Note: the PDK is modified. The flow below ran on ASAP7 with modified .lib files, in which the cells' delays, pin capacitances and power were randomly rescaled. The results are therefore not those of the original ASAP7. The other PDK files (.lef, .gds, wire RC) are unchanged.

==> config.mk <==
export PLATFORM = asap7
export DESIGN_NAME = stopwatch_ctrl
export DESIGN_NICKNAME = d
export VERILOG_FILES = /design/src/rtl/stopwatch_pkg.sv /design/src/rtl/stopwatch_ctrl_debounce.sv /design/src/rtl/stopwatch_ctrl.sv
export SDC_FILE = /design/constraint.sdc
export NUM_CORES = 1
export LEC_CHECK = 0
export ABC_AREA = 1
export BC_NLDM_LIB_FILES = /design/modified/asap7sc7p5t_AO_RVT_FF_nldm_211120.lib /design/modified/asap7sc7p5t_INVBUF_RVT_FF_nldm_220122.lib /design/modified/asap7sc7p5t_OA_RVT_FF_nldm_211120.lib /design/modified/asap7sc7p5t_SIMPLE_RVT_FF_nldm_211120.lib /design/modified/asap7sc7p5t_SEQ_RVT_FF_nldm_220123.lib
export BUFFER_PORTS_ARGS = -buffer_cell BUFx2_ASAP7_75t_R
export CAP_MARGIN = 20
export CELL_PAD_IN_SITES_DETAIL_PLACEMENT = 0
export CELL_PAD_IN_SITES_GLOBAL_PLACEMENT = 1
export CORE_MARGIN = 1
export CORE_UTILIZATION = 25
export CORNER = BC
export CTS_CLUSTER_DIAMETER = 20
export DETAILED_ROUTE_END_ITERATION = 8
export GPL_TIMING_DRIVEN = 0
export PLACE_DENSITY_LB_ADDON = 0.25
export SLEW_MARGIN = 20
export SYNTH_ARGS = -nofsm -noshare
export SYNTH_HDL_FRONTEND = slang
export SYNTH_SLANG_ARGS = --single-unit
==> constraint.sdc <==
# times in ps, capacitances in fF
create_clock -name i_sclk -period 290 [get_ports i_sclk]
set_input_delay 43.5 -clock i_sclk [delete_from_list [all_inputs] [get_ports i_sclk]]
set_output_delay 43.5 -clock i_sclk [all_outputs]
set_load 2 [all_outputs]
==> src/rtl/stopwatch_pkg.sv <==
// stopwatch_pkg
//   Shared types and output-decode constants for the stopwatch control path.
//   sw_state_t is the mode encoding seen on stopwatch_ctrl.o_state and is
//   reused by the display path and the benches.
package stopwatch_pkg;

  typedef enum logic [1:0] {
    ST_IDLE = 2'b00,
    ST_RUN  = 2'b01,
    ST_LAP  = 2'b10,
    ST_STOP = 2'b11
  } sw_state_t;

  // Per-state output decode, bit index = state encoding.
  // Counting runs in RUN and LAP; the display is frozen only in LAP.
  localparam logic [3:0] COUNT_EN_MASK  = 4'b0110;
  localparam logic [3:0] DISP_HOLD_MASK = 4'b0100;

  function automatic logic state_count_en(input sw_state_t s);
    return COUNT_EN_MASK[s];
  endfunction

  function automatic logic state_disp_hold(input sw_state_t s);
    return DISP_HOLD_MASK[s];
  endfunction

endpackage

==> src/rtl/stopwatch_ctrl_debounce.sv <==
// btn_debounce
//   One push-button conditioning chain: 2-flop synchronizer, counter-based
//   debouncer and rising-edge detector.
//   i_sclk     system clock
//   i_reset_n  asynchronous active-low reset
//   i_btn      raw button level, asynchronous to i_sclk
//   o_level    debounced button level
//   o_press    one-cycle pulse on each accepted rising edge of o_level
//   The debounced level flips only after the synchronized level has
//   disagreed with it for DEBOUNCE_CYCLES consecutive cycles (>= 2).
module btn_debounce #(
  parameter int unsigned DEBOUNCE_CYCLES = 1_000_000,
  parameter int unsigned CNT_W           = $clog2(DEBOUNCE_CYCLES)
) (
  input  logic i_sclk,
  input  logic i_reset_n,
  input  logic i_btn,
  output logic o_level,
  output logic o_press
);

  localparam logic [CNT_W-1:0] CNT_LAST = CNT_W'(DEBOUNCE_CYCLES - 1);

  logic             sync_q1;
  logic             sync_q2;
  logic             level_q;
  logic             level_d;
  logic [CNT_W-1:0] cnt_q;

  always_ff @(posedge i_sclk or negedge i_reset_n) begin
    if (!i_reset_n) begin
      sync_q1 <= 1'b0;
      sync_q2 <= 1'b0;
    end else begin
      sync_q1 <= i_btn;
      sync_q2 <= sync_q1;
    end
  end

  always_ff @(posedge i_sclk or negedge i_reset_n) begin
    if (!i_reset_n) begin
      level_q <= 1'b0;
      cnt_q   <= '0;
    end else if (sync_q2 == level_q) begin
      cnt_q <= '0;
    end else if (cnt_q == CNT_LAST) begin
      level_q <= sync_q2;
      cnt_q   <= '0;
    end else begin
      cnt_q <= cnt_q + 1'b1;
    end
  end

  always_ff @(posedge i_sclk or negedge i_reset_n) begin
    if (!i_reset_n) begin
      level_d <= 1'b0;
    end else begin
      level_d <= level_q;
    end
  end

  // Combinational from registered levels so the FSM can react on the edge
  // right after the debounced level rises.
  assign o_level = level_q;
  assign o_press = level_q & ~level_d;

endmodule

==> src/rtl/stopwatch_ctrl.sv <==
// stopwatch_ctrl
//   Mode sequencer for the stopwatch datapath.
//   i_sclk       system clock
//   i_reset_n    asynchronous active-low reset
//   i_btn_ss     raw start/stop button (active high, asynchronous)
//   i_btn_lr     raw lap/reset button (active high, asynchronous)
//   o_count_en   time-counter enable (RUN, LAP)
//   o_count_clr  one-cycle clear pulse after lr is taken in IDLE or STOP
//   o_disp_hold  freezes the display latch (LAP)
//   o_state      current mode, sw_state_t encoding
module stopwatch_ctrl
  import stopwatch_pkg::*;
#(
  parameter int unsigned DEBOUNCE_CYCLES = 1_000_000,
  parameter int unsigned CNT_W           = $clog2(DEBOUNCE_CYCLES)
) (
  input  logic       i_sclk,
  input  logic       i_reset_n,
  input  logic       i_btn_ss,
  input  logic       i_btn_lr,
  output logic       o_count_en,
  output logic       o_count_clr,
  output logic       o_disp_hold,
  output logic [1:0] o_state
);

  logic      ss_level;
  logic      ss_press;
  logic      lr_level;
  logic      lr_press;
  sw_state_t state_q;
  sw_state_t state_d;
  logic      clr_d;

  btn_debounce #(
    .DEBOUNCE_CYCLES (DEBOUNCE_CYCLES),
    .CNT_W           (CNT_W)
  ) u_deb_ss (
    .i_sclk    (i_sclk),
    .i_reset_n (i_reset_n),
    .i_btn     (i_btn_ss),
    .o_level   (ss_level),
    .o_press   (ss_press)
  );

  btn_debounce #(
    .DEBOUNCE_CYCLES (DEBOUNCE_CYCLES),
    .CNT_W           (CNT_W)
  ) u_deb_lr (
    .i_sclk    (i_sclk),
    .i_reset_n (i_reset_n),
    .i_btn     (i_btn_lr),
    .o_level   (lr_level),
    .o_press   (lr_press)
  );

  // A press pulse can only appear while its debounced level is high.
  a_ss_press_level : assert property (@(posedge i_sclk) disable iff (!i_reset_n)
    ss_press |-> ss_level);
  a_lr_press_level : assert property (@(posedge i_sclk) disable iff (!i_reset_n)
    lr_press |-> lr_level);

  // Start/stop is tested first everywhere, so a same-cycle lr press is dropped.
  always_comb begin
    state_d = state_q;
    clr_d   = 1'b0;
    case (state_q)
      ST_IDLE: begin
        if (ss_press)      state_d = ST_RUN;
        else if (lr_press) clr_d   = 1'b1;
      end
      ST_RUN: begin
        if (ss_press)      state_d = ST_STOP;
        else if (lr_press) state_d = ST_LAP;
      end
      ST_LAP: begin
        if (ss_press)      state_d = ST_STOP;
        else if (lr_press) state_d = ST_RUN;
      end
      ST_STOP: begin
        if (ss_press) begin
          state_d = ST_RUN;
        end else if (lr_press) begin
          state_d = ST_IDLE;
          clr_d   = 1'b1;
        end
      end
      default: state_d = ST_IDLE;
    endcase
  end

  // Outputs decoded from next-state so they move on the same edge as state.
  always_ff @(posedge i_sclk or negedge i_reset_n) begin
    if (!i_reset_n) begin
      state_q     <= ST_IDLE;
      o_count_en  <= 1'b0;
      o_disp_hold <= 1'b0;
      o_count_clr <= 1'b0;
    end else begin
      state_q     <= state_d;
      o_count_en  <= state_count_en(state_d);
      o_disp_hold <= state_disp_hold(state_d);
      o_count_clr <= clr_d;
    end
  end

  assign o_state = state_q;

endmodule

==> asap7_excerpts/config.mk <==
# From asap7/config.mk (excerpt)
# A value set with ?= is a default, which the design's own settings replace.
export DONT_USE_CELLS          = *x1p*_ASAP7* *xp*_ASAP7*
export DONT_USE_CELLS          += SDF* ICG*
export MIN_ROUTING_LAYER       ?= M2
export MIN_CLK_ROUTING_LAYER   ?= M4
export MAX_ROUTING_LAYER       ?= M7
==> asap7_excerpts/tech.lef <==
# From asap7/lef/asap7_tech_1x_201209.lef (excerpt)
LAYER M2
  TYPE ROUTING ;
  DIRECTION HORIZONTAL ;
  WIDTH 0.018 ;
  PITCH 0.045 0.036 ;
END M2
LAYER M3
  TYPE ROUTING ;
  DIRECTION VERTICAL ;
  PITCH 0.036 ;
  WIDTH 0.018 ;
END M3
LAYER M4
  TYPE ROUTING ;
  DIRECTION HORIZONTAL ;
  PITCH 0.048 ;
  WIDTH 0.024 ;
END M4
LAYER M5
  TYPE ROUTING ;
  DIRECTION VERTICAL ;
  PITCH 0.048 ;
  WIDTH 0.024 ;
END M5
LAYER M6
  TYPE ROUTING ;
  DIRECTION HORIZONTAL ;
  PITCH 0.064 ;
  WIDTH 0.032 ;
END M6
LAYER M7
  TYPE ROUTING ;
  DIRECTION VERTICAL ;
  PITCH 0.064 ;
  WIDTH 0.032 ;
  TYPE ROUTING ;
  DIRECTION VERTICAL ;
END M7
# From asap7/lef/asap7sc7p5t_28_R_1x_220121a.lef (excerpt)
SITE asap7sc7p5t
  CLASS CORE ;
  SIZE 0.054 BY 0.270 ;
END asap7sc7p5t
==> asap7_excerpts/setRC.tcl <==
# From asap7/setRC.tcl (excerpt)
# kohm/um and fF/um, for estimates until the routed wires are extracted.
set_layer_rc -layer M2 -resistance 4.62311E-02 -capacitance 1.84542E-01
set_layer_rc -layer M3 -resistance 3.63251E-02 -capacitance 1.53955E-01
set_layer_rc -layer M4 -resistance 2.03083E-02 -capacitance 1.89434E-01
set_layer_rc -layer M5 -resistance 1.93005E-02 -capacitance 1.71593E-01
set_layer_rc -layer M6 -resistance 1.18619E-02 -capacitance 1.76146E-01
set_layer_rc -layer M7 -resistance 1.25311E-02 -capacitance 1.47030E-01
set_wire_rc -signal -resistance 3.23151E-02 -capacitance 1.73323E-01
set_wire_rc -clock -resistance 5.13971E-02 -capacitance 1.44549E-01
==> asap7_excerpts/modified/cells.lib <==
/* Modified .lib (not the original ASAP7 values) */
/* Excerpt of the modified library that the flow read. Cells: for some kinds of gate, the type with
   the most instances after synthesis of the first run. Some cells of the worst setup path after
   synthesis of the first run are included. Delay tables are given for some arcs of that path, cut
   to the rows and columns near its slews and loads. Of an arc's conditions, only those that set its
   delay on the path are kept. Further tables are examples, with their first few index points only.
   Units and nominal conditions, the same in each file, are given once. Other cells, attributes and
   tables are omitted. */
/* /design/modified/asap7sc7p5t_AO_RVT_FF_nldm_211120.lib (modified) */
library (asap7sc7p5t_AO_RVT_FF_nldm_211120) {
  delay_model : table_lookup;
  capacitive_load_unit (1,ff);
  leakage_power_unit : "1pW";
  time_unit : "1ps";
  voltage_unit : "1V";
  nom_voltage : 0.77;
  lu_table_template (delay_template_7x7_x1) {
    variable_1 : input_net_transition;
    variable_2 : total_output_net_capacitance;
  }
  cell (AOI21x1_ASAP7_75t_R) {
    area : 0.11664;
    leakage_power () {
      value : 163.201;
    }
    pin (Y) {
      direction : output;
      function : "(!A1 * !B) + (!A2 * !B)";
      timing () {
        related_pin : "A1";
        timing_sense : negative_unate;
        timing_type : combinational;
        cell_rise (delay_template_7x7_x1) {
          index_1 ("5, 10, 20");
          index_2 ("0.36, 0.72");
          values ( \
            "10.2652, 12.0475", \
            "11.8824, 13.8638", \
            "14.0949, 16.3764" \
          );
        }
      }
    }
    pin (A1) {
      direction : input;
      capacitance : 1.45055;
      rise_capacitance : 1.43124;
      fall_capacitance : 1.45055;
    }
    pin (A2) {
      direction : input;
      capacitance : 1.27503;
      rise_capacitance : 1.27394;
      fall_capacitance : 1.27503;
    }
    pin (B) {
      direction : input;
      capacitance : 1.4527;
      rise_capacitance : 1.4527;
      fall_capacitance : 1.44978;
    }
  }
}
/* /design/modified/asap7sc7p5t_INVBUF_RVT_FF_nldm_220122.lib (modified) */
library (asap7sc7p5t_INVBUF_RVT_FF_nldm_211120) {
  lu_table_template (delay_template_7x7_x1) {
    variable_1 : input_net_transition;
    variable_2 : total_output_net_capacitance;
  }
  cell (BUFx6f_ASAP7_75t_R) {
    area : 0.1458;
    leakage_power () {
      value : 472.283;
    }
    pin (Y) {
      direction : output;
      function : "A";
      timing () {
        related_pin : "A";
        timing_sense : positive_unate;
        timing_type : combinational;
        cell_rise (delay_template_7x7_x1) {
          index_1 ("5, 10, 20");
          index_2 ("2.88, 5.76, 11.52");
          values ( \
            "22.8064, 26.2717, 32.2642", \
            "26.0206, 29.4684, 35.4089", \
            "31.1924, 34.6802, 40.6464" \
          );
        }
      }
    }
    pin (A) {
      direction : input;
      capacitance : 1.41315;
      rise_capacitance : 1.41315;
      fall_capacitance : 1.4094;
    }
  }
  cell (INVx1_ASAP7_75t_R) {
    area : 0.04374;
    leakage_power () {
      value : 56.426;
    }
    pin (Y) {
      direction : output;
      function : "!A";
      timing () {
        related_pin : "A";
        timing_sense : negative_unate;
        timing_type : combinational;
        cell_rise (delay_template_7x7_x1) {
          index_1 ("5, 10, 20");
          index_2 ("0.72, 1.44");
          values ( \
            "9.47243, 13.0742", \
            "12.168, 16.1412", \
            "15.9829, 21.2605" \
          );
        }
      }
    }
    pin (A) {
      direction : input;
      capacitance : 0.574321;
      rise_capacitance : 0.57429;
      fall_capacitance : 0.574321;
    }
  }
}
/* /design/modified/asap7sc7p5t_OA_RVT_FF_nldm_211120.lib (modified) */
library (asap7sc7p5t_OA_RVT_FF_nldm_211120) {
  lu_table_template (delay_template_7x7_x1) {
    variable_1 : input_net_transition;
    variable_2 : total_output_net_capacitance;
  }
  cell (OAI21x1_ASAP7_75t_R) {
    area : 0.11664;
    leakage_power () {
      value : 220.695;
    }
    pin (Y) {
      direction : output;
      function : "(!A1 * !A2) + (!B)";
      timing () {
        related_pin : "A1";
        timing_sense : negative_unate;
        timing_type : combinational;
        cell_rise (delay_template_7x7_x1) {
          index_1 ("5, 10");
          index_2 ("0.72, 1.44, 2.88");
          values ( \
            "8.0053, 10.017, 13.9093", \
            "9.586, 11.5662, 15.4704" \
          );
        }
      }
    }
    pin (A1) {
      direction : input;
      capacitance : 1.14007;
      rise_capacitance : 1.14007;
      fall_capacitance : 1.12693;
    }
    pin (A2) {
      direction : input;
      capacitance : 0.992606;
      rise_capacitance : 0.991401;
      fall_capacitance : 0.992606;
    }
    pin (B) {
      direction : input;
      capacitance : 1.26858;
      rise_capacitance : 1.26801;
      fall_capacitance : 1.26858;
    }
  }
}
/* /design/modified/asap7sc7p5t_SIMPLE_RVT_FF_nldm_211120.lib (modified) */
library (asap7sc7p5t_SIMPLE_RVT_FF_nldm_250407) {
  lu_table_template (delay_template_7x7) {
    variable_1 : input_net_transition;
    variable_2 : total_output_net_capacitance;
  }
  power_lut_template (power_template_7x7) {
    variable_1 : input_transition_time;
    variable_2 : total_output_net_capacitance;
  }
  cell (AND3x1_ASAP7_75t_R) {
    area : 0.08748;
    cell_leakage_power : 87.0511;
    leakage_power () {
      value : 87.0511;
    }
    pin (Y) {
      direction : output;
      function : "(A * B * C)";
      timing () {
        related_pin : "A";
        timing_sense : positive_unate;
        timing_type : combinational;
        cell_rise (delay_template_7x7) {
          index_1 ("5, 10, 20");
          index_2 ("0.72, 1.44, 2.88");
          values ( \
            "23.7309, 27.5878, 34.1736", \
            "25.6228, 29.4582, 36.0339", \
            "29.373, 33.2285, 39.8249" \
          );
        }
      }
    }
    pin (A) {
      direction : input;
      capacitance : 0.757854;
      rise_capacitance : 0.75681;
      fall_capacitance : 0.757854;
    }
    pin (B) {
      direction : input;
      capacitance : 0.710439;
      rise_capacitance : 0.710439;
      fall_capacitance : 0.69748;
    }
    pin (C) {
      direction : input;
      capacitance : 0.748684;
      rise_capacitance : 0.748684;
      fall_capacitance : 0.734834;
    }
  }
  cell (NAND2x1_ASAP7_75t_R) {
    area : 0.08748;
    cell_leakage_power : 218.338;
    leakage_power () {
      value : 218.338;
    }
    pin (Y) {
      direction : output;
      function : "(!A) + (!B)";
      internal_power () {
        related_pin : "B";
        rise_power (power_template_7x7) {
          index_1 ("5, 10, 20");
          index_2 ("0.72, 1.44, 2.88");
          values ( \
            "0.367769, 0.40209, 0.433493", \
            "0.335427, 0.365204, 0.399839", \
            "0.323993, 0.341807, 0.365705" \
          );
        }
      }
    }
    pin (A) {
      direction : input;
      capacitance : 1.26241;
      rise_capacitance : 1.26241;
      fall_capacitance : 1.22301;
    }
    pin (B) {
      direction : input;
      capacitance : 1.26424;
      rise_capacitance : 1.26236;
      fall_capacitance : 1.26424;
    }
  }
  cell (NAND3x2_ASAP7_75t_R) {
    area : 0.2916;
    pin (Y) {
      direction : output;
      function : "(!A) + (!B) + (!C)";
      timing () {
        related_pin : "A";
        timing_sense : negative_unate;
        timing_type : combinational;
        cell_rise (delay_template_7x7) {
          index_1 ("20, 40, 80");
          index_2 ("2.88, 5.76, 11.52");
          values ( \
            "17.8762, 23.3867, 33.4239", \
            "23.4235, 30.6014, 41.9995", \
            "31.6532, 41.0665, 55.93" \
          );
        }
      }
    }
    pin (A) {
      direction : input;
      capacitance : 3.38259;
      rise_capacitance : 3.37072;
      fall_capacitance : 3.38259;
    }
    pin (B) {
      direction : input;
      capacitance : 3.3005;
      rise_capacitance : 3.3005;
      fall_capacitance : 3.19547;
    }
    pin (C) {
      direction : input;
      capacitance : 3.06224;
      rise_capacitance : 3.06224;
      fall_capacitance : 2.94844;
    }
  }
  cell (NOR2x1_ASAP7_75t_R) {
    area : 0.08748;
    cell_leakage_power : 92.6633;
    leakage_power () {
      value : 92.6633;
    }
    pin (Y) {
      direction : output;
      function : "(!A * !B)";
      internal_power () {
        related_pin : "B";
        rise_power (power_template_7x7) {
          index_1 ("5, 10, 20");
          index_2 ("0.72, 1.44");
          values ( \
            "0.815888, 0.834743", \
            "0.794924, 0.810561", \
            "0.79122, 0.799154" \
          );
        }
      }
    }
    pin (A) {
      direction : input;
      capacitance : 0.849763;
      rise_capacitance : 0.821145;
      fall_capacitance : 0.849763;
    }
    pin (B) {
      direction : input;
      capacitance : 0.861268;
      rise_capacitance : 0.861268;
      fall_capacitance : 0.859739;
    }
  }
  cell (NOR2x2_ASAP7_75t_R) {
    area : 0.1458;
    pin (Y) {
      direction : output;
      function : "(!A * !B)";
      timing () {
        related_pin : "B";
        timing_sense : negative_unate;
        timing_type : combinational;
        cell_rise (delay_template_7x7) {
          index_1 ("10, 20");
          index_2 ("1.44, 2.88");
          values ( \
            "10.0237, 12.8365", \
            "12.4051, 16.1311" \
          );
        }
      }
    }
    pin (A) {
      direction : input;
      capacitance : 1.64448;
      rise_capacitance : 1.59025;
      fall_capacitance : 1.64448;
    }
    pin (B) {
      direction : input;
      capacitance : 1.73673;
      rise_capacitance : 1.73673;
      fall_capacitance : 1.73344;
    }
  }
  cell (OR4x1_ASAP7_75t_R) {
    area : 0.10206;
    cell_leakage_power : 96.9719;
    leakage_power () {
      value : 96.9719;
    }
    pin (Y) {
      direction : output;
      function : "(A) + (B) + (C) + (D)";
      timing () {
        related_pin : "A";
        timing_sense : positive_unate;
        timing_type : combinational;
        cell_rise (delay_template_7x7) {
          index_1 ("5, 10, 20");
          index_2 ("0.72, 1.44");
          values ( \
            "15.2043, 18.3436", \
            "17.3768, 20.5198", \
            "20.3714, 23.5771" \
          );
        }
      }
    }
    pin (A) {
      direction : input;
      capacitance : 0.538683;
      rise_capacitance : 0.538683;
      fall_capacitance : 0.537412;
    }
    pin (B) {
      direction : input;
      capacitance : 0.503189;
      rise_capacitance : 0.493758;
      fall_capacitance : 0.503189;
    }
    pin (C) {
      direction : input;
      capacitance : 0.502114;
      rise_capacitance : 0.491726;
      fall_capacitance : 0.502114;
    }
    pin (D) {
      direction : input;
      capacitance : 0.516963;
      rise_capacitance : 0.505669;
      fall_capacitance : 0.516963;
    }
  }
  cell (TIEHIx1_ASAP7_75t_R) {
    area : 0.04374;
    cell_leakage_power : 1.80753;
    leakage_power () {
      value : 1.80753;
    }
    pin (H) {
      direction : output;
      function : "1";
    }
  }
  cell (XNOR2x2_ASAP7_75t_R) {
    area : 0.16038;
    pin (Y) {
      direction : output;
      function : "(A * B) + (!A * !B)";
      timing () {
        related_pin : "B";
        timing_sense : negative_unate;
        timing_type : combinational;
        when : "!A";
        cell_fall (delay_template_7x7) {
          index_1 ("20, 40");
          index_2 ("1.44, 2.88");
          values ( \
            "39.0153, 42.6684", \
            "42.7418, 46.3614" \
          );
        }
      }
    }
    pin (A) {
      direction : input;
      capacitance : 1.17964;
      rise_capacitance : 1.17265;
      fall_capacitance : 1.17964;
    }
    pin (B) {
      direction : input;
      capacitance : 1.10563;
      rise_capacitance : 1.10563;
      fall_capacitance : 1.00086;
    }
  }
  cell (XOR2x2_ASAP7_75t_R) {
    area : 0.16038;
    cell_leakage_power : 228.694;
    leakage_power () {
      value : 228.694;
    }
    pin (Y) {
      direction : output;
      function : "(A * !B) + (!A * B)";
    }
    pin (A) {
      direction : input;
      capacitance : 1.08545;
      rise_capacitance : 1.0014;
      fall_capacitance : 1.08545;
    }
    pin (B) {
      direction : input;
      capacitance : 1.1791;
      rise_capacitance : 1.1791;
      fall_capacitance : 1.17197;
    }
  }
}
/* /design/modified/asap7sc7p5t_SEQ_RVT_FF_nldm_220123.lib (modified) */
library (asap7sc7p5t_SEQ_RVT_FF_nldm_220123) {
  lu_table_template (delay_template_7x7) {
    variable_1 : input_net_transition;
    variable_2 : total_output_net_capacitance;
  }
  power_lut_template (passive_power_template_7x1) {
    variable_1 : input_transition_time;
  }
  cell (DFFASRHQNx1_ASAP7_75t_R) {
    area : 0.37908;
    leakage_power () {
      value : 276.473;
    }
    pin (QN) {
      direction : output;
      function : "IQN";
      timing () {
        related_pin : "CLK";
        timing_sense : non_unate;
        timing_type : rising_edge;
        cell_rise (delay_template_7x7) {
          index_1 ("5, 10");
          index_2 ("2.88, 5.76, 11.52");
          values ( \
            "79.1822, 95.7316, 123.883", \
            "81.7951, 98.3411, 126.556" \
          );
        }
      }
    }
    pin (CLK) {
      direction : input;
      capacitance : 0.437742;
      rise_capacitance : 0.437742;
      fall_capacitance : 0.437573;
      internal_power () {
        when : "(!D * !RESETN * !SETN * !QN)";
        rise_power (passive_power_template_7x1) {
          index_1 ("5, 10, 20");
          values ( \
            "0.344535, 0.33955, 0.334721" \
          );
        }
      }
    }
    pin (D) {
      direction : input;
      capacitance : 0.542383;
      rise_capacitance : 0.542383;
      fall_capacitance : 0.539845;
    }
    pin (RESETN) {
      direction : input;
      capacitance : 0.698531;
      rise_capacitance : 0.698531;
      fall_capacitance : 0.696264;
    }
    pin (SETN) {
      direction : input;
      capacitance : 1.01308;
      rise_capacitance : 1.01104;
      fall_capacitance : 1.01308;
    }
    ff (IQN,IQNN) {
      clear : "!SETN";
      clocked_on : "CLK";
      next_state : "!D";
      preset : "!RESETN";
    }
  }
}
The following results are with the modified .lib, not the original.
# Yosys cells after proc, flatten, opt, wreduce, memory -nomap -nowiden
# Index checks and enable logic that the tools add are counted.
[totals] output_inout_bits=5 input_bits=4 regBits=53 word_cells=53
[classes] n_bitwise=6 order_cmp=1 reduce_logical=4 n_mux=19 n_addsub=2 eq_ne=7
[ops] cell="$mux W20" n=4
[ops] cell="$add A20 B1 Y20 const B" n=2
[ops] cell="$eq A20 B20 Y1 const B" n=2
[ops] cell="$mux W2" n=7
[ops] cell="$pmux W2 S4" n=1
[ops] cell="$mux W1" n=5
[ops] cell="$bmux W1 S2" n=2
[ops] cell="$eq A2 B2 Y1 const B" n=2
[ops] cell="$not A1 Y1" n=4
[ops] cell="$reduce_and A2 Y1" n=2
[ops] cell="$lt A2 B3 Y1 const B" n=1
[ops] cell="$and A1 B1 Y1" n=2
[ops] cell="$eq A1 B1 Y1" n=2
[ops] cell="$eq A2 B1 Y1 const B" n=1
[ops] cell="$logic_not A2 Y1" n=1
[ops] cell="$reduce_or A2 Y1" n=1

# Logic depth before layout (Yosys ltp)
# Gate-level depths: netlist of the first run.
[depth] depth_word=7 mapped_depth=9 depth_no_buf=9

# Hierarchy
# Synthesis of the first run repeated with hierarchy kept, for this count alone.
[unflattened] cells_unflattened=335 area_unflattened_um2=46.641
[by_module_without_submodules] module="btn_debounce" area_each_um2=20.908 cells_per_inst=150 seq_area_each_um2=9.098 instances=2
[by_module_without_submodules] module="stopwatch_ctrl" area_each_um2=4.826 cells_per_inst=35 seq_area_each_um2=1.895 instances=1

# Worst setup path after synthesis of the first run
# No wires, ideal clock.
[synth_timing] kind="reg-to-reg" startpoint="reg u_deb_lr.cnt_q[0]" endpoint="reg u_deb_lr.cnt_q[16]" synth_period_minus_slack_ps=284.9 setup_slack_ps=5.1 path_stages_with_launch=7 n_path_buf=0 setup_ps=26.0 required_time_ps=264.0 arrival_time_ps=258.9 path_cell_list="DFFASRHQNx1 -> NOR2x2 -> NAND2x2 -> NOR2x2 -> NAND3x2 -> XNOR2x2 -> NOR2x2"
[synth_between] elab_chain_len=3 elab_cells_between_ends=4 cone_classes="1 x add/sub; 1 x eq/ne; 2 x mux"
[synth_rtl] element="start: declaration" line="stopwatch_ctrl_debounce.sv:28" source="logic [CNT_W-1:0] cnt_q;"
[synth_rtl] element="start signal: assignment" line="stopwatch_ctrl_debounce.sv:50" source="cnt_q <= cnt_q + 1'b1;"
[synth_rtl] element="$add A20 B1 Y20 or $eq A20 B20 Y1 (tied branches)" line="stopwatch_ctrl_debounce.sv:50, stopwatch_ctrl_debounce.sv:46"
[synth_rtl] element="$mux W20 (*)" line="stopwatch_ctrl_debounce.sv:46" source="end else if (cnt_q == CNT_LAST) begin"
[synth_rtl] element="$mux W20 (*)" line="stopwatch_ctrl_debounce.sv:44" source="end else if (sync_q2 == level_q) begin"
# Every way passes the cells marked *; elsewhere a longest branch is shown, timed or not.
# A chain may end at the register's enable or synchronous reset.

# Worst setup path after layout of the first run
[layout_timing] startpoint="reg u_deb_lr.cnt_q[4]" endpoint="reg u_deb_lr.cnt_q[16]"
# Same word-level chain as after synthesis.

# Use of the excerpt's cells after synthesis of the first run
[synth_cell_usage] lib_cell="DFFASRHQNx1" n=53 total_area_um2=20.091
[synth_cell_usage] lib_cell="NOR2x1" n=48 total_area_um2=4.199
[synth_cell_usage] lib_cell="NAND2x1" n=45 total_area_um2=3.937
[synth_cell_usage] lib_cell="INVx1" n=44 total_area_um2=1.925
[synth_cell_usage] lib_cell="OAI21x1" n=20 total_area_um2=2.333
[synth_cell_usage] lib_cell="AND3x1" n=19 total_area_um2=1.662
[synth_cell_usage] lib_cell="NOR2x2" n=9 total_area_um2=1.312
[synth_cell_usage] lib_cell="XOR2x2" n=5 total_area_um2=0.802
[synth_cell_usage] lib_cell="AOI21x1" n=5 total_area_um2=0.583
[synth_cell_usage] lib_cell="NAND3x2" n=4 total_area_um2=1.166
[synth_cell_usage] lib_cell="BUFx6f" n=3 total_area_um2=0.437
[synth_cell_usage] lib_cell="XNOR2x2" n=2 total_area_um2=0.321
[synth_cell_usage] lib_cell="OR4x1" n=2 total_area_um2=0.204
[synth_cell_usage] lib_cell="TIEHIx1" n=1 total_area_um2=0.044
[synth_cell_usage] lib_cell="types not in the excerpt (14)" n=55 total_area_um2=6.634
[synth_cell_usage] lib_cell="total" n=315 total_area_um2=45.650

# Worst setup path after synthesis of the first run, arc by arc
# No wires, ideal clock.
[synth_path_start] kind="reg-to-reg" launch_clock_arrival_ps=0.0
[synth_path_arcs] lib_cell="DFFASRHQNx1" pins="CLK -> QN" edges="rise -> rise" in_slew_ps=0.0 load_fF=3.67 cell_delay_ps=81.1
[synth_path_arcs] lib_cell="NOR2x2" pins="B -> Y" edges="rise -> fall" in_slew_ps=54.6 load_fF=4.22 cell_delay_ps=25.5
[synth_path_arcs] lib_cell="NAND2x2" pins="A -> Y" edges="fall -> rise" in_slew_ps=30.9 load_fF=6.56 cell_delay_ps=29.3
[synth_path_arcs] lib_cell="NOR2x2" pins="A -> Y" edges="rise -> fall" in_slew_ps=36.6 load_fF=11.49 cell_delay_ps=38.7
[synth_path_arcs] lib_cell="NAND3x2" pins="A -> Y" edges="fall -> rise" in_slew_ps=50.3 load_fF=5.34 cell_delay_ps=32.2
[synth_path_arcs] lib_cell="XNOR2x2" pins="B -> Y" edges="rise -> fall" in_slew_ps=38.1 load_fF=1.73 cell_delay_ps=43.1
[synth_path_arcs] lib_cell="NOR2x2" pins="B -> Y" edges="fall -> rise" in_slew_ps=14.0 load_fF=0.54 cell_delay_ps=9.0
[synth_capture] arrival_time_ps=258.9 required_time_ps=264.0 setup_slack_ps=5.1

The following results are with the modified .lib, not the original.
==> impl_metrics.toml, run 1 <==
[run_status]
status = "finished, violations left"
violations = "setup timing"

[drt]
wl_m3_um = 383
via_per_inst = 5.308
maxUsedRoutingLayer = "M5"
wl_m2_um = 345
m4_wirelength_um = 27
firstDrtPassIters = 3
routed_wl_um = 769
drc = 0
detail-route-antenna-nets = 0
first_iter_violations = 91
wire_per_inst_um = 1.435
vias = 2845

[cts]
cts.sinks = 53
clock-root-buffer = "BUFx4"
clk_pin_slew_worst_paths_ps = 43
clk_path_buf_depth = 2
htree_levels = 2
clock_latency_ps = 97
cts_buffers = 5
cts_tree = "built"

[worst_setup_path]
required_ps = 364
cp-end-kind = "flop"
critPathMaxFanout = 5
cp_top_family = "simple AND/OR/NAND/NOR gates"
path_cells = "BUFx6f, NOR2x2, NAND2x1, NOR2x2, NAND3x2, XNOR2x2, NOR2x2"
cp_num_buf_inv = 1
crit_slowest_cell = "DFFASRHQNx1"
critPathKind = "flop to flop"
arrival_ps = 374
slowest_delay_ps = 84
start_kind = "flop"
worst_path_most_repeated_cell = "NOR2x2"

[placement]
dp.cells = 475
place_congestion = 0.5238
dpl.hpwl_um = 542.8
portBuffers = 8

[pwr]
peakVddDrop_uv = 1744
p_total_w = 0.0003419
clock_power_share_pct = 39.0
comb_power_share_pct = 12.0
pwr-share-seq_pct = 49.0
p_int_w = 0.0002288
p_per_area_nw_per_um2 = 5916
p_sw_w = 0.0001130
p_leak_nw = 57.69
switching_share_pct = 33.06

[cells_and_area]
antenna_cells = 0
n_fill_cell = 891
area_growth_pct = 26.60
layout.nets = 441
final-instance-count-excl-fill = 536
drive_gt1_share_pct = 32.65

[floorplanning]
io_pins = 9
dieArea_um2 = 240.6
rows = 49
start_util_pct = 25.66
fp.dieH_um = 15.51
core_um2 = 177.9
die_x_um = 15.51

[timing]
finalClockSkew_ps = 5.942
fin_ws_ps = -9.755
rsz0062_at_grt = "yes"
period_minus_slack_ps = 299.8
max_slew_margin_pct = 76.93
setup_viol = 10
hold_viol_final = 0
period_share_pct = 103.4
finalMaxSlewViolations = 0
clock.fmax_mhz = 3336
tightestPinTransition_ps = 73.82

[global_routing]
grt_pass1_vias = 2737
overflow = 0
grt_pass1_wl_mm = 1.280
grt_max_degree = 23
track_usage_pct = 4.078

[yosys]
syn_inst = 315
ys_ff_latch = 53
yosysWarnings = 1
syn_area_per_cell_um2 = 0.1449
synth_cell_type_count = 28
ys_seq_area_share_pct = 44.01
syn_area_um2 = 45.65

[min_path]
min_path_type = "input port to flop"

[job]
cap_violations = 0
[worst register-to-register path, stage by stage, from the launching register on]
cell and delay [ps]:
DFFASRHQNx1 84, BUFx6f 37, NOR2x2 12, NAND2x1 18, NOR2x2 34, NAND3x2 38, XNOR2x2 45, NOR2x2 9
[sequential cells by signal, indices dropped and copies added (netlist names)]
| signal | flops |
|---|---|
| o_count_clr | 1 |
| u_deb_lr.level_d | 1 |
| u_deb_ss.sync_q1 | 1 |
| u_deb_ss.o_level | 1 |
| u_deb_lr.o_level | 1 |
| o_disp_hold | 1 |
| o_count_en | 1 |
| u_deb_lr.sync_q1 | 1 |
| u_deb_ss.cnt_q | 20 |
| u_deb_ss.sync_q2 | 1 |
| u_deb_lr.cnt_q | 20 |
| u_deb_ss.level_d | 1 |
| u_deb_lr.sync_q2 | 1 |
| o_state | 2 |
[routing by layer]
metal  GRT usage (%)  vias up
M3             8.192       53
M7                 0        -
M5             1.080        0
M4             1.250       15
M2             9.311     1619
M6                 0        0
M1                 -     1158
[path summary, 6_finish.rpt]
path | from | to | slack (ps) | cells after the start
setup / recovery | u_deb_lr.cnt_q[4] | u_deb_lr.cnt_q[16] | -10 | 7
hold / removal | i_btn_ss | u_deb_ss.sync_q1 | 19 | 4
setup reg to reg | u_deb_lr.cnt_q[4] | u_deb_lr.cnt_q[16] | -10 | 7
hold reg to reg | u_deb_ss.sync_q1 | u_deb_ss.sync_q2 | 56 | 1
max in group asynchronous | i_reset_n | u_deb_lr.cnt_q[10] | 229 | 4
min in group asynchronous | i_reset_n | u_deb_ss.cnt_q[19] | 20 | 4
[layout make-up]
class	count	area (um^2)	area share, %
Inverter	53	2.697	4.667
Buffer	5	0.6561	1.135
Sequential cell	53	20.09	34.76
Multi-Input combinational cell	203	22.72	39.30
Clock buffer	5	0.5103	0.8829
Clock inverter	3	0.2187	0.3784
Timing Repair Buffer	63	5.730	9.914
Tap cell	98	2.858	4.945
Tie cell	53	2.318	4.011
[cell families after synthesis]
logic type,count (synthesis),share of synthesized area (%)
simple gates,153,35.39
other cells,1,0.09582
xor+xnor,9,3.226
buf+inv,58,6.803
compound gates,41,10.48
flops,53,44.01
[power by group through the flow]
stage | Clock [W] | Combinational, W | Sequential, W
2_1_floorplan | 0 | 0.0000212 | 0.000173
3_3_place_gp | 0 | 0.0000290 | 0.000174
3_5_place_dp | 0 | 0.0000320 | 0.000174
4_1_cts | 0.000140 | 0.0000387 | 0.000168
5_1_grt | 0.000149 | 0.0000438 | 0.000168
6_report | 0.000133 | 0.0000410 | 0.000168
[cell usage after synthesis, drive strengths merged]
cell type / count / area share, %
AND3: 19 / 3.6
OA211: 3 / 0.77
NAND3: 7 / 3.6
OAI21: 20 / 5.1
AOI21: 5 / 1.3
AO21: 3 / 0.57
NOR3: 13 / 4.6
XOR2: 5 / 1.8
OA21: 8 / 1.8
INV: 53 / 5.5
XNOR2: 4 / 1.5
OA31: 2 / 0.96
AND2: 5 / 0.96
BUF: 5 / 1.3
NAND2: 49 / 9.9
DFFASRHQN: 53 / 44
TIEHI: 1 / 0.096
OR2: 1 / 0.19
OR4: 2 / 0.45
NOR2: 57 / 12
[cell usage in the layout (no fill, tap or decap), types with 8 or more instances in the layout]
cell type,instances
AND3x1,19
BUFx2,16
BUFx3,44
DFFASRHQNx1,53
INVx1,33
INVx2,16
NAND2x1,43
NOR2x1,47
NOR2x2,10
NOR3x1,13
OA21x2,8
OAI21x1,20
TIEHIx1,53
[per-stage QoR]
step	util [%]	TNS [ps]	instance area [um^2]	setup slack [ps]	hold WS, ps
after floorplan	-	0	47.92	5.089	14.59
after global placement	28.87	-60.66	51.37	-12.68	49.41
after detailed placement	29.16	-72.03	51.88	-13.56	46.65
after CTS	31.42	-55.27	55.89	-15.75	15.74
after global routing	32.49	-188.7	57.80	-21.34	12.89
final	32.49	-49.89	57.80	-9.755	19.36
[what timing repair did]
| item | in CTS | in global routing |
|---|---|---|
| gates resized for setup | 15 | 7 |
| setup buffers | 25 | 18 |
| hold endpoints to repair | 35 | 0 |
| cloned | 0 | 1 |
| pin swaps | 9 | 12 |
| setup endpoints to repair | 24 | 28 |
| hold buffers | 9 | 0 |
Power figures use the tool's default switching activity.
==> run 2: changes to the inputs <==
--- a/config.mk
+++ b/config.mk
@@ -17,6 +17,7 @@
 export CTS_CLUSTER_DIAMETER = 20
 export DETAILED_ROUTE_END_ITERATION = 8
 export GPL_TIMING_DRIVEN = 0
+export MAX_ROUTING_LAYER = M5
 export PLACE_DENSITY_LB_ADDON = 0.25
 export SLEW_MARGIN = 20
 export SYNTH_ARGS = -nofsm -noshare
The following results are with the modified .lib, not the original.
==> run 2 against run 1 <==
Effect of this change:
- the run still ends with setup timing unresolved
- die area did not move
- sequential share of layout area did not move
- worst setup slack improved by 0.20 ps
- clock power barely moved
- power barely moved
- critical path depth did not move
- non-clock buffer count did not move
- clock-buffer cell count did not move
- maximum frequency barely moved
- clock skew rose by 0.29 ps
==> impl_metrics.toml, run 2 (synthesized netlist as in run 1, its figures left out) <==
[cells_and_area]
final_cell_mix = "DFFASRHQNx1 (53), TIEHIx1 (53), NOR2x1 (47), BUFx3 (44), NAND2x1 (43)"
final_core_util_pct = 32.49
antenna_cells = 0
area_growth_pct = 26.60
drive_gt1_share_pct = 32.65
multi_input_area_um2 = 22.72
seq_area_um2 = 20.09
layout.nets = 441
n_fill_cell = 893

[global_routing]
grt_pass1_vias = 2740
grt_max_degree = 23
track_usage_pct = 5.302
grt_pass1_wl_mm = 1.277
overflow = 0

[job]
cap_violations = 0

[drt]
vias = 2820
drc = 0
detail-route-antenna-nets = 0
via_per_inst = 5.261
wire_per_inst_um = 1.431
firstDrtPassIters = 3
first_iter_violations = 92
routed_wl_um = 767

[pwr]
clock_power_share_pct = 39.0
pwr-share-seq_pct = 49.0
p_total_w = 0.0003421
p_sw_w = 0.0001132
peakVddDrop_uv = 1746
switching_share_pct = 33.09
p_int_w = 0.0002289
p_per_area_nw_per_um2 = 5919
comb_power_share_pct = 12.0
p_leak_nw = 57.69

[cts]
htree_levels = 2
cts_buffers = 5
clk_pin_slew_worst_paths_ps = 44
clk_path_buf_depth = 2
clock_latency_ps = 97
cts.sinks = 53
clock-root-buffer = "BUFx4"
cts_tree = "built"

[placement]
place_congestion = 0.5580
portBuffers = 8
dpl.hpwl_um = 542.8

[timing]
setup_viol = 10
period_share_pct = 103.3
hold_viol_final = 0
period_minus_slack_ps = 299.6
finalClockSkew_ps = 6.234
rsz0062_at_grt = "yes"
clock.fmax_mhz = 3338
max_slew_margin_pct = 77.14
fin_ws_ps = -9.554
tightestPinTransition_ps = 73.16
finalMaxSlewViolations = 0

[worst_setup_path]
arrival_ps = 374
start_kind = "flop"
required_ps = 364
critPathMaxFanout = 5
reg2reg_to = "u_deb_lr.cnt_q[16]"
reg2reg_depth = 7
cp-end-kind = "flop"
critPathKind = "flop to flop"
ff2ff_setup_slack_ps = -10
r2r-start = "u_deb_lr.cnt_q[4]"

[floorplanning]
io_pins = 9
core_um2 = 177.9
start_util_pct = 25.66
fp.dieH_um = 15.51
die_x_um = 15.51
rows = 49
dieArea_um2 = 240.6

[run_status]
status = "finished, violations left"
violations = "setup timing"

[min_path]
min_path_type = "input port to async pin"
run 2: cell counts in the layout (fill, tap and decap cells not counted):
No cell type changed its count.
run 2: how the worst max path moves through the flow:
stage / startpoint / endpoint / slack (ps) / depth (start not counted)
floorplan: u_deb_lr.cnt_q[0] / u_deb_lr.cnt_q[16] / 5 / 6
global placement: u_deb_ss.cnt_q[16] / u_deb_ss.cnt_q[18] / -13 / 8
detailed placement: u_deb_lr.cnt_q[0] / u_deb_lr.cnt_q[16] / -14 / 6
CTS: o_state[0] / o_state[0] / -16 / 2
global route: o_state[0] / o_state[0] / -21 / 2
finish: u_deb_lr.cnt_q[4] / u_deb_lr.cnt_q[16] / -10 / 7
run 2: what timing repair did:
item,CTS,global route
setup buffers,25,18
setup endpoints to repair,24,28
endpoints found under the hold margin,35,0
gates cloned,0,1
pin swaps,9,12
hold buffers,9,0
gates resized for setup,15,7
run 2: worst max-delay path, stage by stage (launching register included):
cell and delay (ps):
DFFASRHQNx1 84, BUFx6f 37, NOR2x2 11, NAND2x1 18, NOR2x2 33, NAND3x2 35
XNOR2x2 44, NOR2x2 9
run 2: routing by layer:
metal  GRT usage (%)  vias to the layer above  routed length, um
M5             1.080                        0                 11
M3             8.205                       51                382
M7                 -                        -                  0
M1                 -                     1158                  -
M2             9.281                     1600                342
M6                 -                        0                  0
M4             1.266                       11                 29
run 2: metrics by stage:
stage / setup TNS (ps) / setup WS (ps) / area (um^2) / hold WS (ps) / std cells
6_report: -42.22 / -9.554 / 57.80 / 19.09 / 536
5_1_grt: -190.3 / -21.34 / 57.80 / 12.89 / 536
4_1_cts: -55.88 / -15.82 / 55.89 / 15.71 / 517
3_5_place_dp: -72.72 / -13.66 / 51.88 / 46.67 / 475
3_3_place_gp: -61.40 / -12.75 / 51.37 / 49.42 / 473
2_1_floorplan: 0 / 5.089 / 47.92 / 14.59 / 367
run 2: power groups by stage:
stage,clock (W),combinational [W],sequential (W)
finish,0.000133,0.0000410,0.000168
global route,0.000149,0.0000438,0.000168
CTS,0.000140,0.0000387,0.000168
detailed placement,0,0.0000320,0.000174
global placement,0,0.0000290,0.000174
floorplan,0,0.0000212,0.000173
run 2: layout make-up:
type                       instances  area share [%]
inverter                          53           4.667
tap                               98           4.945
multi-input combinational        203           39.30
timing repair buffer              63           9.914
sequential                        53           34.76
clock buffer                       5          0.8829
buffer                             5           1.135
clock inverter                     3          0.3784
tie                               53           4.011
==> run 3: changes to the inputs <==
--- a/config.mk
+++ b/config.mk
@@ -12,7 +12,7 @@
 export CELL_PAD_IN_SITES_DETAIL_PLACEMENT = 0
 export CELL_PAD_IN_SITES_GLOBAL_PLACEMENT = 1
 export CORE_MARGIN = 1
-export CORE_UTILIZATION = 25
+export CORE_UTILIZATION = 46
 export CORNER = BC
 export CTS_CLUSTER_DIAMETER = 20
 export DETAILED_ROUTE_END_ITERATION = 8
The following results are with the modified .lib, not the original.
==> run 3 against run 2 <==
Effect of this change:
- the flow still finishes with violations (setup timing)
- non-clock buffer count shrank 5
- power down 9.8%
- die area fell by 41%
- critical endpoint unchanged
- global-route usage is 3.2 points higher
==> impl_metrics.toml, run 3 (synthesized netlist as in run 1, its figures left out) <==
[drt]
via_per_inst = 5.687
wire_per_inst_um = 1.386
drc = 0
detail-route-antenna-nets = 0
vias = 2872
wl_m2_um = 309
first_iter_violations = 45
m4_wirelength_um = 30
maxUsedRoutingLayer = "M5"
routed_wl_um = 700
firstDrtPassIters = 3
wl_m3_um = 352

[floorplanning]
rows = 36
start_util_pct = 47.53
dieArea_um2 = 143.1
io_pins = 9
die_x_um = 11.96
core_um2 = 96.05
fp.dieH_um = 11.96

[global_routing]
grt_pass1_vias = 2672
track_usage_pct = 8.468
grt_max_degree = 54
grt_pass1_wl_mm = 1.195
overflow = 0

[cells_and_area]
final_cell_mix = "DFFASRHQNx1 (53), TIEHIx1 (53), BUFx3 (46), NOR2x1 (44), NAND2x1 (42)"
drive_gt1_share_pct = 31.87
antenna_cells = 0
layout.nets = 436
final-instance-count-excl-fill = 505
final_core_util_pct = 58.42
final_cell_area_um2 = 56.12
area_growth_pct = 22.93

[worst_setup_path]
required_ps = 360
cp_num_buf_inv = 1
critPathKind = "flop to flop"
critPathMaxFanout = 5
crit_slowest_cell = "DFFASRHQNx1"
start_kind = "flop"
cp-end-kind = "flop"
path_cells = "BUFx6f, NOR2x2, NAND2x1, NOR2x2, NAND3x2, XNOR2x2, NOR2x2"
cp_top_family = "simple AND/OR/NAND/NOR gates"
arrival_ps = 373
slowest_delay_ps = 88
worst_path_most_repeated_cell = "NOR2x2"

[pwr]
p_total_w = 0.0003084
peakVddDrop_uv = 1896
p_leak_nw = 56.14
p_per_area_nw_per_um2 = 5496

[timing]
finalMaxSlewViolations = 0
max_slew_margin_pct = 33.47
finalClockSkew_ps = 9.842
period_minus_slack_ps = 303.1
fin_ws_ps = -13.09
hold_viol_final = 0
period_share_pct = 104.5
setup_viol = 9
tightestPinTransition_ps = 212.9
clock.fmax_mhz = 3299
rsz0062_at_grt = "yes"

[placement]
post-place-ws_ps = -11.40
dpl_cell_area_um2 = 50.62
portBuffers = 8
dp.cells = 447
place_congestion = 0.5510
dpl.hpwl_um = 477.5

[cts]
clock_latency_ps = 91
cts.sinks = 53
clk_path_buf_depth = 2
clock-root-buffer = "BUFx2"
cts_buffers = 5
clk_pin_slew_worst_paths_ps = 64
cts_tree = "built"
htree_levels = 2

[job]
cap_violations = 0

[run_status]
violations = "setup timing"
status = "finished, violations left"

[min_path]
min_path_type = "input port to async pin"
[run 3: metal layers]
layer	vias to the layer above	global-route usage, %
M2	1662	16.04
M7	-	-
M4	8	1.524
M3	55	12.99
M6	0	-
M5	0	1.191
M1	1147	-
[run 3: metrics by stage]
step	setup TNS (ps)	hold slack [ps]
final	-59.77	21.23
after global routing	-151.6	17.34
after floorplan	0	14.59
after detailed placement	-61.73	49.56
after CTS	-68.01	1.321
after global placement	-44.44	49.64
[run 3: cell type report]
| cell class | instances | area (um^2) |
|---|---|---|
| Clock buffer | 5 | 0.3645 |
| Multi-Input combinational cell | 203 | 22.95 |
| Timing Repair Buffer | 59 | 4.972 |
| Fill cell | 556 | 39.93 |
| Inverter | 53 | 2.683 |
| Buffer | 4 | 0.5103 |
| Tie cell | 53 | 2.318 |
| Tap cell | 72 | 2.100 |
| Sequential cell | 53 | 20.09 |
| Clock inverter | 3 | 0.1312 |
[run 3: repair_timing]
item                                   CTS  global route
hold buffers                             7             1
pin swaps                               14            20
setup endpoints to repair               27            24
setup buffers                           30            13
endpoints found under the hold margin   55             7
resized for setup                       13            10
[run 3: worst min-delay path, delay by kind of cell]
family / cells / cell delay [ps]
buf+inv: 3 / 140
[run 3: final timing paths]
check                      slack (ps)         startpoint                  to  depth (start not counted)
setup / recovery                  -13  u_deb_lr.cnt_q[4]  u_deb_lr.cnt_q[16]                          7
hold / removal                     21          i_reset_n  u_deb_ss.cnt_q[10]                          3
setup reg to reg                  -13  u_deb_lr.cnt_q[4]  u_deb_lr.cnt_q[16]                          7
hold reg to reg                    58   u_deb_lr.sync_q1    u_deb_lr.sync_q2                          1
max in group asynchronous         210          i_reset_n  u_deb_lr.cnt_q[13]                          3
min in group i_sclk                26           i_btn_ss    u_deb_ss.sync_q1                          4
[run 3: power breakdown]
| part | leakage [nW] | switching [W] | internal [W] |
|---|---|---|---|
| Clock | 0.478 | 0.0000775 | 0.0000253 |
| Sequential | 7.82 | 0.00000279 | 0.000167 |
| Combinational | 47.8 | 0.0000221 | 0.0000135 |
| Total | 56.1 | 0.000102 | 0.000206 |
